## src/rtl/vregfile_inc_mp.sv

```systemverilog
// Multi-port inc/stride register file: NUMRDPORTS registered reads, one write
// port (c), one read-modify-write update port (u). Reg 0 is hardwired to zero.
//
// Ports:
//   clk, reset                 clock and synchronous active-high reset
//   a_reg/a_en/a_readdataout   packed read ports, 1-cycle latency, hold when idle
//   c_reg/c_writedatain/c_we   write port
//   u_reg/u_delta/u_en         update port: reg[u_reg] += u_delta
//   u_result/u_valid/u_conflict  update result, fresh pulse, dropped-by-write pulse
module vregfile_inc_mp #(
  parameter int WIDTH       = 32,
  parameter int NUMREGS     = 8,
  parameter int LOG2NUMREGS = 3,
  parameter int NUMRDPORTS  = 2,
  parameter int BYPASS      = 0
) (
  input  logic                              clk,
  input  logic                              reset,
  input  logic [NUMRDPORTS*LOG2NUMREGS-1:0] a_reg,
  input  logic [NUMRDPORTS-1:0]             a_en,
  output logic [NUMRDPORTS*WIDTH-1:0]       a_readdataout,
  input  logic [LOG2NUMREGS-1:0]            c_reg,
  input  logic [WIDTH-1:0]                  c_writedatain,
  input  logic                              c_we,
  input  logic [LOG2NUMREGS-1:0]            u_reg,
  input  logic [WIDTH-1:0]                  u_delta,
  input  logic                              u_en,
  output logic [WIDTH-1:0]                  u_result,
  output logic                              u_valid,
  output logic                              u_conflict
);

  localparam int L = LOG2NUMREGS;

  logic [WIDTH-1:0] regs_q [NUMREGS];
  logic [WIDTH-1:0] regs_d [NUMREGS];

  logic [NUMRDPORTS*WIDTH-1:0] rdat_q, rdat_d;
  logic [WIDTH-1:0]            u_result_q, u_result_d;
  logic                        u_valid_q, u_valid_d;
  logic                        u_conflict_q, u_conflict_d;

  logic             c_hit, u_hit, conflict;
  logic [WIDTH-1:0] u_op, u_sum;

  // Storage-backed address: nonzero and inside the implemented depth.
  function automatic logic live(input logic [L-1:0] a);
    return (a != '0) && (32'(a) < 32'(NUMREGS));
  endfunction

  always_comb begin
    regs_d   = regs_q;
    c_hit    = c_we && live(c_reg);
    conflict = c_hit && u_en && (u_reg == c_reg);
    u_hit    = u_en && !conflict && live(u_reg);
    u_op     = live(u_reg) ? regs_q[u_reg] : '0;
    u_sum    = u_op + u_delta;

    // c and u never target the same reg here: that case is a conflict.
    if (u_hit) regs_d[u_reg] = u_sum;
    if (c_hit) regs_d[c_reg] = c_writedatain;

    rdat_d = rdat_q;
    for (int i = 0; i < NUMRDPORTS; i++) begin
      if (a_en[i]) begin
        if (!live(a_reg[i*L +: L]))
          rdat_d[i*WIDTH +: WIDTH] = '0;
        else if (BYPASS != 0)
          rdat_d[i*WIDTH +: WIDTH] = regs_d[a_reg[i*L +: L]];
        else
          rdat_d[i*WIDTH +: WIDTH] = regs_q[a_reg[i*L +: L]];
      end
    end

    u_result_d   = u_result_q;
    u_valid_d    = u_en && !conflict;
    u_conflict_d = conflict;
    if (u_valid_d) u_result_d = u_sum;
  end

  always_ff @(posedge clk) begin
    if (reset) begin
      for (int k = 0; k < NUMREGS; k++) regs_q[k] <= '0;
      rdat_q       <= '0;
      u_result_q   <= '0;
      u_valid_q    <= 1'b0;
      u_conflict_q <= 1'b0;
    end else begin
      for (int k = 0; k < NUMREGS; k++) regs_q[k] <= regs_d[k];
      rdat_q       <= rdat_d;
      u_result_q   <= u_result_d;
      u_valid_q    <= u_valid_d;
      u_conflict_q <= u_conflict_d;
    end
  end

  assign a_readdataout = rdat_q;
  assign u_result      = u_result_q;
  assign u_valid       = u_valid_q;
  assign u_conflict    = u_conflict_q;

endmodule
```

## config.mk

```make
export PLATFORM = asap7
export DESIGN_NAME = vregfile_inc_mp
export DESIGN_NICKNAME = d
export VERILOG_FILES = /design/src/rtl/vregfile_inc_mp.sv
export SDC_FILE = /design/constraint.sdc
export NUM_CORES = 1
export LEC_CHECK = 0
export BUFFER_PORTS_ARGS = -buffer_cell BUFx2_ASAP7_75t_R
export CORE_MARGIN = 0.75
export CORE_UTILIZATION = 25
export CORNER = TC
export CTS_CLUSTER_SIZE = 14
export DETAILED_ROUTE_END_ITERATION = 7
export SYNTH_ARGS = -nofsm -noshare
export SYNTH_HDL_FRONTEND = slang
export SYNTH_SLANG_ARGS = --single-unit
```

## constraint.sdc

```tcl
# times in ps, capacitances in fF
create_clock -name clk -period 660 [get_ports clk]
set_input_delay 132 -clock clk [delete_from_list [all_inputs] [get_ports clk]]
set_output_delay 132 -clock clk [all_outputs]
set_load 10 [all_outputs]
```

# Word level (Yosys, flattened, before mapping)
# Cells that the tools add are included.
# word_totals
latchBits	0
reg_bits	354
out_inout_bits	98
wordCells	57
n_memories	0
mem_bits_rw	0
in_bits	82
mem_bits_ro	0
# classes
n_mul	0
eq_ne	1
n_lt_le_gt_ge	6
muxes	20
add_sub_neg	1
div_mod_pow	0
reduce_logical	12
n_shift	0
bitwise	4
# op_table
op	count
$bwmux W256	2
$mux W256	2
$mux W32	11
$bmux W32 S3	3
$demux W32 S3	2
$add A32 B32 Y32	1
$ge A4 B4 Y1 const B	4
$not A3 Y4	4
$reduce_bool A3 Y1	4
$lt A4 B1 Y1 const B	2
$logic_and A1 B1 Y1	7
$eq A3 B3 Y1	1
$logic_not A1 Y1	1

# Longest topological paths before layout
# Gate-level depths: netlist (run 1).
# depth
word_depth	10
depth_mapped	17
mapped_depth_nobuf	15

# Worst setup path after synthesis (run 1)
# No wires, ideal clock.
# synth_timing
path_type	input -> register
start	input port u_reg[2]
end	register u_result_q[30], in the netlist u_result[30]
required_time_ps	638.4
n_path_buf	2
stages	17
slack_ps	25.8
arrival_ps	612.6
setup_ps	21.6
cell_sequence	BUFx6f AND2x2 BUFx3 OA211x2 AO221x1 OA21x2 FAx1 INVx1 OA31x2 OA31x2 AO31x2 AO221x1 AO221x1 AO221x1 AO21x1 XNOR2x2 OAI21x1
# synth_via
elab_chain_len	6
word_cells_on_any_way	11
cone_classes	1 x add/sub; 1 x eq/ne; 4 x mux; 1 x bitwise; 4 x reduce/logical
# synth_rtl
element	line_no	rtl
start: declaration	25	input logic [LOG2NUMREGS-1:0] u_reg,
$not A3 Y4 (implied by the code)	56	u_op = live(u_reg) ? regs_q[u_reg] : '0;
$bmux W32 S3	56	
$mux W32 (implied by the code) (2 in a row)	56	
$mux W32	56	
$add A32 B32 Y32	57	u_sum = u_op + u_delta;
end signal: assignment	91	u_result_q <= u_result_d;
end: declaration	39	logic [WIDTH-1:0] u_result_q, u_result_d;
# Parallel ways exist; a longest one is shown, timed or not. The select of a mux whose other input is x is not followed.
# A chain may end at the register's enable or synchronous reset.

# Worst setup path in the final report (run 1)
# layout_timing
start	input port u_reg[1]
end	register u_result_q[30], in the netlist u_result[30]
# Same word-level chain as after synthesis.

==> results of run 1 <==
-- area by class of cell --
type / count / area [um2]
Clock buffer: 27 / 8.22
Inverter: 284 / 12.5
Timing Repair Buffer: 316 / 27.1
Multi-Input combinational cell: 1891 / 205
Tap cell: 336 / 9.80
Sequential cell: 322 / 93.9
Fill cell: 5899 / 954
-- per-layer routing --
| metal | track usage | routed length (um) |
|---|---|---|
| M4 | 0.0372 | 1910 |
| M5 | 0.0304 | 615 |
| M2 | 0.237 | 4530 |
| M6 | 0 | 0 |
| M7 | 0 | 0 |
| M3 | 0.194 | 5670 |
-- through the flow --
step	instances	cell area, um2	worst slack, ps	hold WS (ps)	utilization
finish	3176	357	86.8	59.7	0.272
global route	3176	357	83.5	60.6	0.272
CTS	3176	357	99.1	60.2	0.272
detailed placement	3149	349	-3.60	60.1	0.266
global placement	3149	349	-1.90	59.8	0.266
floorplan	2728	329	25.8	57.6	-
-- worst register-to-register path, delay by kind of cell (launching register included) --
kind | cells | stage delay (ps)
compound gates | 11 | 361
flops | 1 | 74
xor+xnor | 1 | 45
fa+ha+maj | 1 | 30
buf+inv | 1 | 21
simple gates | 1 | 14
-- registers in the layout, summed over array words and instances, names as in the netlist --
register,flops
u_valid,1
u_conflict,1
regs_q,224
a_readdataout,64
u_result,32
-- synth_stat cells, drive strengths merged, types with 4 or more instances --
cell and instances:
XOR2 36, AND3 55, AO31 8, AO21 138, AOI22 9, OR2 23, OA22 17, MAJ 26
AO22 92, OAI22 17, NAND3 4, OA211 295, OA21 125, AOI21 95, AND2 168, OR3 143
DFFHQN 322, INV 284, AOI211 11, AND4 14, OR4 12, BUF 231, AO221 142, AO33 4
OAI21 29, XNOR2 20, NAND2 235, AO32 25, OA31 9, NOR2 126, OA33 4
-- worst max-delay path by stage --
stage | startpoint | endpoint | depth (start not counted)
6_report | u_reg[1] | u_result[30] | 14
5_1_grt | u_reg[1] | u_result[30] | 16
4_1_cts | u_reg[1] | u_result[30] | 14
3_5_place_dp | u_reg[1] | u_result[30] | 14
3_3_place_gp | u_reg[1] | u_result[30] | 14
2_1_floorplan | u_reg[2] | u_result[30] | 17
-- power breakdown --
group / switching, W / internal [W] / total, W
logic: 0.000311 / 0.000201 / 0.000512
clock network: 0.000224 / 0.000264 / 0.000488
registers: 0.0000317 / 0.000633 / 0.000665
total: 0.000567 / 0.00110 / 0.00166
-- cells in the final DEF (no fill, tap or decap), drive strengths merged, types with 2 or more instances in the layout --
cell / n
BUF: 343
DFFHQN: 322
OA211: 295
INV: 284
NAND2: 235
AND2: 168
OR3: 143
AO221: 142
AO21: 138
NOR2: 126
OA21: 125
AOI21: 95
AO22: 92
AND3: 55
XOR2: 36
OAI21: 29
MAJ: 26
AO32: 25
OR2: 23
XNOR2: 20
OAI22: 17
OA22: 17
AND4: 14
OR4: 12
AOI211: 11
OA31: 9
AOI22: 9
AO31: 8
OA33: 4
NAND3: 4
AO33: 4
OA222: 3
AND5: 2
AO211: 2
-- kinds of logic (layout without fill, tap and decap cells) --
group	count (synthesis)	in the layout	share of synthesized area
AO/OA/AOI/OAI	1026	1026	0.376
buffers and inverters	515	627	0.0900
AND/OR/NAND/NOR	782	782	0.210
flip-flops	322	322	0.285
adder cells (fa/ha/maj)	27	27	0.0110
XOR/XNOR	56	56	0.0273
==> results.toml, run 1 <==
[hold_path]
min_from = "a_readdataout[34]"
hold_path.class = "reg -> reg"
whs_endpoint = "a_readdataout[34]"
min_path_cells = 1

[yosys]
synth_warnings = 1
synth_area_per_cell_um2 = 0.121
yosysTopAreaCell = "DFFHQNx1"
yosysTopAreaCellShare = 0.285
ys.flop_type = "DFFHQNx1"
syn_area_um2 = 329
synth-seq-area-share = 0.285
ys_ff_latch = 322
synthCells = 2728
synth-async-reset-ratio = 0
synth_top_cells_by_area = "DFFHQNx1 29%, OA211x2 10%, AO221x1 6.3%"
synth_nets = 2811
synth_cell_type_count = 40

[pwr]
power.total_w = 0.00166
peakVddDrop_v = 0.00233
p_leak_nw = 315
p_per_area_mw_per_mm2 = 4660

[critical_path]
crit_type = "in -> reg"
cp_max_fo = 8
path_common_cell = "AO221x1"
crit_slowest_cell = "XNOR2x2"
path_cells = "BUFx2, INVx1, BUFx3, AND2x2, AO32x1, OR3x1, XOR2x2, AND5x1, AO221x1, AO221x1, AO221x1, AO21x1, XNOR2x2, OAI21x1"
slowest_delay_ps = 54
critical_path.top_delay_family = "compound AO/OA/AOI/OAI gates"
critPathCaptureType = "flop"
startpoint_type = "input pin"
worst-path-buf-inv = 3
r2r-start = "regs_q[0]"
reg2reg_slack_ps = 94
r2r-end = "u_result[30]"
cp.arrival_ps = 651
critical_path_required_ps = 738
worst_r2r_path_depth = 15

[cells_and_area]
antenna_cells = 0
drive_gt1_frac = 0.382
fin_nets = 2924
syn2layout_area_growth_pct = 8.51

[detailed_routing]
via_per_inst = 9.20
post-route-drc-count = 0
routedWlPerCell_um = 4.01
dr.first_iter.drc_count = 1076
drtAntennaViolNets = 0
dr_total_vias = 29200
dr.pass1.iters = 6
wirelength_mm = 12.7

[sta]
rsz0062_at_grt = "no"
fmax_mhz = 1740
worst_pin_slew_ps = 226
slew_violations = 0
hold_violations = 0
period_needed_ps = 573
fin_skew_ps = 12.0
tns_ps = 0
post-route-period-util = 0.868
maxSlewHeadroom = 0.293
finalSetupViolations = 0

[clock_network]
clkSinkCount = 322
cts.path.max_buffers = 3
cts_buffers = 26
cts-root-buf = "BUFx8"
worstSkewPairLatency_ps = 101
cts_resized = 0
clk_pin_slew_worst_paths_ps = 14
cts_tree = "built"
ctsHoldBuffers = 0
cts_max_level = 1
cts_setup_buffers = 0

[outcome]
run_status = "completed"

[placed_design]
gp_congestion = 0.607
numPortBuffers = 179
post-dp-hpwl_mm = 8.79

[global_routing]
grt_use_total = 0.102
grt_pass1_wl_mm = 17.1
grt_max_degree = 93
grt_overflow = 0
grt_pass1_vias = 23800

[die]
num_rows = 134
core_area_mm2 = 0.00131
die_area_mm2 = 0.00143
chipWidth_um = 37.8
io-pin-count = 180
initial_core_util = 0.251
die-height_um = 37.8

[flow_run]
maxCapViolCount = 0
Power figures use the tool's default switching activity.
==> inputs of run 2 (changes only) <==
--- a/config.mk
+++ b/config.mk
@@ -11,6 +11,7 @@
 export CORNER = TC
 export CTS_CLUSTER_SIZE = 14
 export DETAILED_ROUTE_END_ITERATION = 7
+export REMOVE_ABC_BUFFERS = 1
 export SYNTH_ARGS = -nofsm -noshare
 export SYNTH_HDL_FRONTEND = slang
 export SYNTH_SLANG_ARGS = --single-unit
==> constraint.sdc (replaced) <==
# times in ps, capacitances in fF
create_clock -name clk -period 470 [get_ports clk]
set_input_delay 94 -clock clk [delete_from_list [all_inputs] [get_ports clk]]
set_output_delay 94 -clock clk [all_outputs]
set_load 10 [all_outputs]
==> run 2 against run 1 <==
Compared with the run above:
- the flow now finishes with violations (setup timing)
- register-to-register slack lost 160 ps
- clock power grew 39%
- critical path type is now reg -> reg
- design area grew 6.6%
- routed wire length grew 2.0%
- total power grew 44%
- sequential power grew 39%
- utilization grew 1.8 points
- first-iteration DRC count shrank 9.6%
==> results.toml, run 2 (same netlist as run 1, synthesis figures left out) <==
[detailed_routing]
dr.pass1.iters = 5
dr_total_vias = 30700
drtAntennaViolNets = 0
routedWlPerCell_um = 3.80
wirelength_mm = 13.0
via_per_inst = 9.00
post-route-drc-count = 0
dr.first_iter.drc_count = 973

[clock_network]
cts.path.max_buffers = 3
cts_buffers = 26
worstSkewPairLatency_ps = 104
ctsHoldBuffers = 0
cts_max_level = 1
clk_pin_slew_worst_paths_ps = 14
cts-root-buf = "BUFx8"
clkSinkCount = 322
cts_tree = "built"

[cells_and_area]
final_cell_mix = "322 x DFFHQNx1, 310 x BUFx3, 295 x OA211x2"
final_common_cell = "DFFHQNx1"
drive_gt1_frac = 0.432
fin_nets = 3159
n_fill_cell = 6019
postLayoutCoreUtil = 0.290
largest_reg_flops = 224
antenna_cells = 0
final_area_um2 = 381
top_register = "regs_q"
syn2layout_area_growth_pct = 15.7

[critical_path]
critical_path_required_ps = 551
worst_r2r_path_depth = 17
cp.arrival_ps = 614
crit_cells = 17
startpoint_type = "flop"
crit_type = "reg -> reg"
cp_max_fo = 8
crit_start = "regs_q[0]"
path_cells = "NAND2x1, OA211x2, AO221x1, OA21x2, FAx1, INVx1, OA31x2, OA31x2, AO31x2, BUFx3, AO21x1, BUFx3, AO21x1, AO21x1, XNOR2x2, BUFx3, OAI21x1"
worst-path-buf-inv = 4
setup.worst_path.end = "u_result[16]"
slowest_delay_ps = 60
r2r-end = "u_result[16]"
critical_path.top_delay_family = "compound AO/OA/AOI/OAI gates"
crit_slowest_cell = "DFFHQNx1"
reg2reg_slack_ps = -63
critPathCaptureType = "flop"
r2r-start = "regs_q[0]"

[outcome]
run_status = "finished, violations left"
violations = "setup timing"

[sta]
setup_ws_ps = -63.0
finalSetupViolations = 117
hold_violations = 0
slew_violations = 0
maxSlewHeadroom = 0.296
rsz0062_at_grt = "yes"
period_needed_ps = 533
post-route-period-util = 1.13
worst_pin_slew_ps = 225
fin_skew_ps = 12.4
fmax_mhz = 1880

[die]
initial_core_util = 0.251
core_area_mm2 = 0.00131
die_area_mm2 = 0.00143
num_rows = 134
chipWidth_um = 37.8
io-pin-count = 180
die-height_um = 37.8

[pwr]
peakVddDrop_v = 0.00292
p_per_area_mw_per_mm2 = 6290
p_leak_nw = 358

[placed_design]
postPlaceCellArea_um2 = 368
post-dp-hpwl_mm = 9.21
gp_congestion = 0.648
post-place-ws_ps = -152
numPortBuffers = 179

[global_routing]
grt_overflow = 0
grt_max_degree = 99
grt_pass1_vias = 24800
grt_pass1_wl_mm = 17.6
grt_use_total = 0.104

[hold_path]
hold_path.class = "in -> reg"
min_path_cells = 3

[flow_run]
maxCapViolCount = 0
run 2: cell count changes in the layout (fill, tap and decap cells not counted), moves of 3 or more:
cell and delta:
AO21x1 -3, AND2x2 -9, AO21x2 +3, AND2x4 +9
BUFx2 -3, BUFx4f +4, BUFx6f +30, BUFx3 +203
run 2: area by class of cell:
type,instances,area (um2),area share
Clock buffer,26,7.90,0.0208
Clock inverter,1,0.379,0.000996
Inverter,284,12.5,0.0329
Multi-Input combinational cell,1891,206,0.542
Sequential cell,322,93.9,0.247
Tap cell,336,9.80,0.0257
Timing Repair Buffer,551,49.8,0.131
run 2: per-stage QoR:
step | instances | hold WS [ps] | TNS, ps | total power [W]
6_report | 3411 | 44.1 | -4109 | 0.00240
4_1_cts | 3402 | 34.1 | -3266 | 0.00239
5_1_grt | 3411 | 37.5 | -5262 | 0.00245
2_1_floorplan | 2497 | 57.5 | -55466 | 0.00145
3_5_place_dp | 3363 | 59.2 | -24316 | 0.00172
3_3_place_gp | 3363 | 59.9 | -23944 | 0.00172
run 2: worst register-to-register path, stage delays in order (launching register included):
cell      delay (ps)
DFFHQNx1          60
NAND2x1           11
OA211x2           35
AO221x1           36
OA21x2            31
FAx1              31
INVx1             21
OA31x2            28
OA31x2            26
AO31x2            23
BUFx3             19
AO21x1            26
BUFx3             24
AO21x1            27
AO21x1            25
XNOR2x2           44
BUFx3             34
OAI21x1           11
run 2: per-layer routing:
layer	vias up	wire length [um]	track usage
M2	17000	4550	0.241
M5	20	452	0.0231
M6	2	10	0
M1	10500	-	-
M7	-	3	0
M4	338	1970	0.0383
M3	2858	5990	0.204
run 2: timing repair:
action	CTS	global route
gates cloned	1	0
setup endpoints to repair	131	131
pin swaps	63	44
setup buffers	11	12
gates resized for setup	26	21
run 2: report_power, final:
part	switching [W]	internal [W]	leakage (nW)
Sequential	0.0000383	0.000889	71.9
Clock	0.000317	0.000360	12.8
Combinational	0.000456	0.000335	273
run 2: worst min-delay path by stage:
stage                                 start                end  slack [ps]
after floorplan            a_readdataout[0]   a_readdataout[0]          58
after global routing      c_writedatain[13]        regs_q[141]          38
after global placement    a_readdataout[33]  a_readdataout[33]          60
final                      c_writedatain[1]          regs_q[1]          44
after detailed placement  a_readdataout[35]  a_readdataout[35]          59
after CTS                 c_writedatain[13]        regs_q[141]          34
==> inputs of run 3 (changes only) <==
--- a/config.mk
+++ b/config.mk
@@ -11,6 +11,7 @@
 export CORNER = TC
 export CTS_CLUSTER_SIZE = 14
 export DETAILED_ROUTE_END_ITERATION = 7
+export MAX_ROUTING_LAYER = M5
 export REMOVE_ABC_BUFFERS = 1
 export SYNTH_ARGS = -nofsm -noshare
 export SYNTH_HDL_FRONTEND = slang
==> run 3 against run 2 <==
Compared with the run above:
- global-route usage up 3.1 points
- the run still ends with setup timing unresolved
- critical path type unchanged
- largest cell class unchanged
- utilization rose by 0.060 points
- clock skew down 0.14 ps
==> results.toml, run 3 (same netlist as run 1, synthesis figures left out) <==
[sta]
worst_pin_slew_ps = 231
fmax_mhz = 1900
slew_violations = 0
rsz0062_at_grt = "yes"
period_needed_ps = 526
fin_skew_ps = 12.3
maxSlewHeadroom = 0.280
hold_violations = 0
finalSetupViolations = 109
setup_ws_ps = -56.2
tns_ps = -3174
post-route-period-util = 1.12

[critical_path]
startpoint_type = "flop"
critPathCaptureType = "flop"
worst_r2r_path_depth = 15
cp.arrival_ps = 608
critical_path_required_ps = 552
cp_max_fo = 8
crit_type = "reg -> reg"

[detailed_routing]
dr.pass1.iters = 5
post-route-drc-count = 0
drtAntennaViolNets = 0
routedWlPerCell_um = 3.78
dr.first_iter.drc_count = 957
dr_total_vias = 30300
via_per_inst = 8.87
wirelength_mm = 12.9

[cells_and_area]
top_register = "regs_q"
n_fill_cell = 5935
antenna_cells = 0
largest_reg_flops = 224
final_cell_mix = "322 x DFFHQNx1, 314 x BUFx3, 295 x OA211x2"
seqCellArea_um2 = 93.9
fin_nets = 3168
multiInputGateArea_um2 = 206
final_common_cell = "DFFHQNx1"
final_area_um2 = 381
drive_gt1_frac = 0.434
syn2layout_area_growth_pct = 15.9
postLayoutCoreUtil = 0.291

[clock_network]
cts_max_level = 1
cts-root-buf = "BUFx8"
clkSinkCount = 322
cts_tree = "built"
cts_buffers = 26
ctsHoldBuffers = 0
worstSkewPairLatency_ps = 104
cts.path.max_buffers = 3
clk_pin_slew_worst_paths_ps = 14

[die]
num_rows = 134
die_area_mm2 = 0.00143
chipWidth_um = 37.8
core_area_mm2 = 0.00131
io-pin-count = 180
initial_core_util = 0.251
die-height_um = 37.8

[global_routing]
grt_pass1_wl_mm = 17.5
grt_use_total = 0.135
grt_overflow = 0
grt_max_degree = 121
grt_pass1_vias = 24700

[placed_design]
gp_congestion = 0.742
post-dp-hpwl_mm = 9.22
postPlaceCellArea_um2 = 369
numPortBuffers = 179

[pwr]
peakVddDrop_v = 0.00273
power.total_w = 0.00240
p_leak_nw = 357
p_per_area_mw_per_mm2 = 6290

[flow_run]
maxCapViolCount = 0

[outcome]
violations = "setup timing"
run_status = "finished, violations left"

[hold_path]
min_path_cells = 3
hold_path.class = "in -> reg"
run 3: cell types whose count changed in the layout (fill, tap and decap cells not counted), moves of 3 or more:
cell / before / now
AND2x2: 159 / 163
AND2x4: 9 / 5
BUFx3: 310 / 314
BUFx4f: 4 / 8
NAND2x1: 234 / 231
NAND2x2: 1 / 4
run 3: per-stage QoR:
stage | hold WS, ps | setup slack [ps] | cells
floorplan | 57.5 | -330 | 2497
global placement | 59.8 | -144 | 3368
detailed placement | 59.9 | -144 | 3368
CTS | 33.9 | -61.5 | 3408
global route | 38.7 | -67.6 | 3420
finish | 44.4 | -56.2 | 3420
run 3: metal layers:
| metal | global-route usage | routed length (um) |
|---|---|---|
| M3 | 0.203 | 5970 |
| M4 | 0.0366 | 1920 |
| M6 | - | 0 |
| M7 | - | 0 |
| M2 | 0.241 | 4550 |
| M5 | 0.0249 | 484 |
run 3: final timing paths:
| kind | slack [ps] | start | end |
|---|---|---|---|
| min | 44 | c_writedatain[1] | regs_q[1] |
| min reg2reg | 59 | a_readdataout[36] | a_readdataout[36] |
| max reg2reg | -56 | regs_q[0] | u_result[26] |
| max | -56 | regs_q[0] | u_result[26] |
run 3: worst max-delay path, stage by stage, from the launching register on:
cell and delay (ps):
DFFHQNx1 58, NAND2x1 11, OA211x2 35, AO221x1 35
OA21x2 31, FAx1 31, INVx1 21, OA31x2 28
OA31x2 26, AO31x2 26, AO221x1 35, AO221x1 37
AO221x1 40, AO21x1 27, XNOR2x2 42, OAI21x1 17
run 3: layout make-up:
class                   instances  area share
multi-input cells            1891       0.540
repair buffers                560       0.133
clock inverters                 1    0.000994
flip-flops and latches        322       0.246
clock buffers                  26      0.0207
well taps                     336      0.0257
inverters                     284      0.0328
run 3: power by group:
group / leakage (nW) / internal, W / switching (W)
clock network: 12.8 / 0.000360 / 0.000319
registers: 71.9 / 0.000889 / 0.0000387
logic: 273 / 0.000337 / 0.000456
total: 357 / 0.00158 / 0.000813
run 3: timing repair:
item / in CTS / in global routing
resized for setup: 20 / 24
setup buffers: 12 / 11
setup endpoints to repair: 146 / 144
gates cloned: 1 / 0
pin swaps: 54 / 50
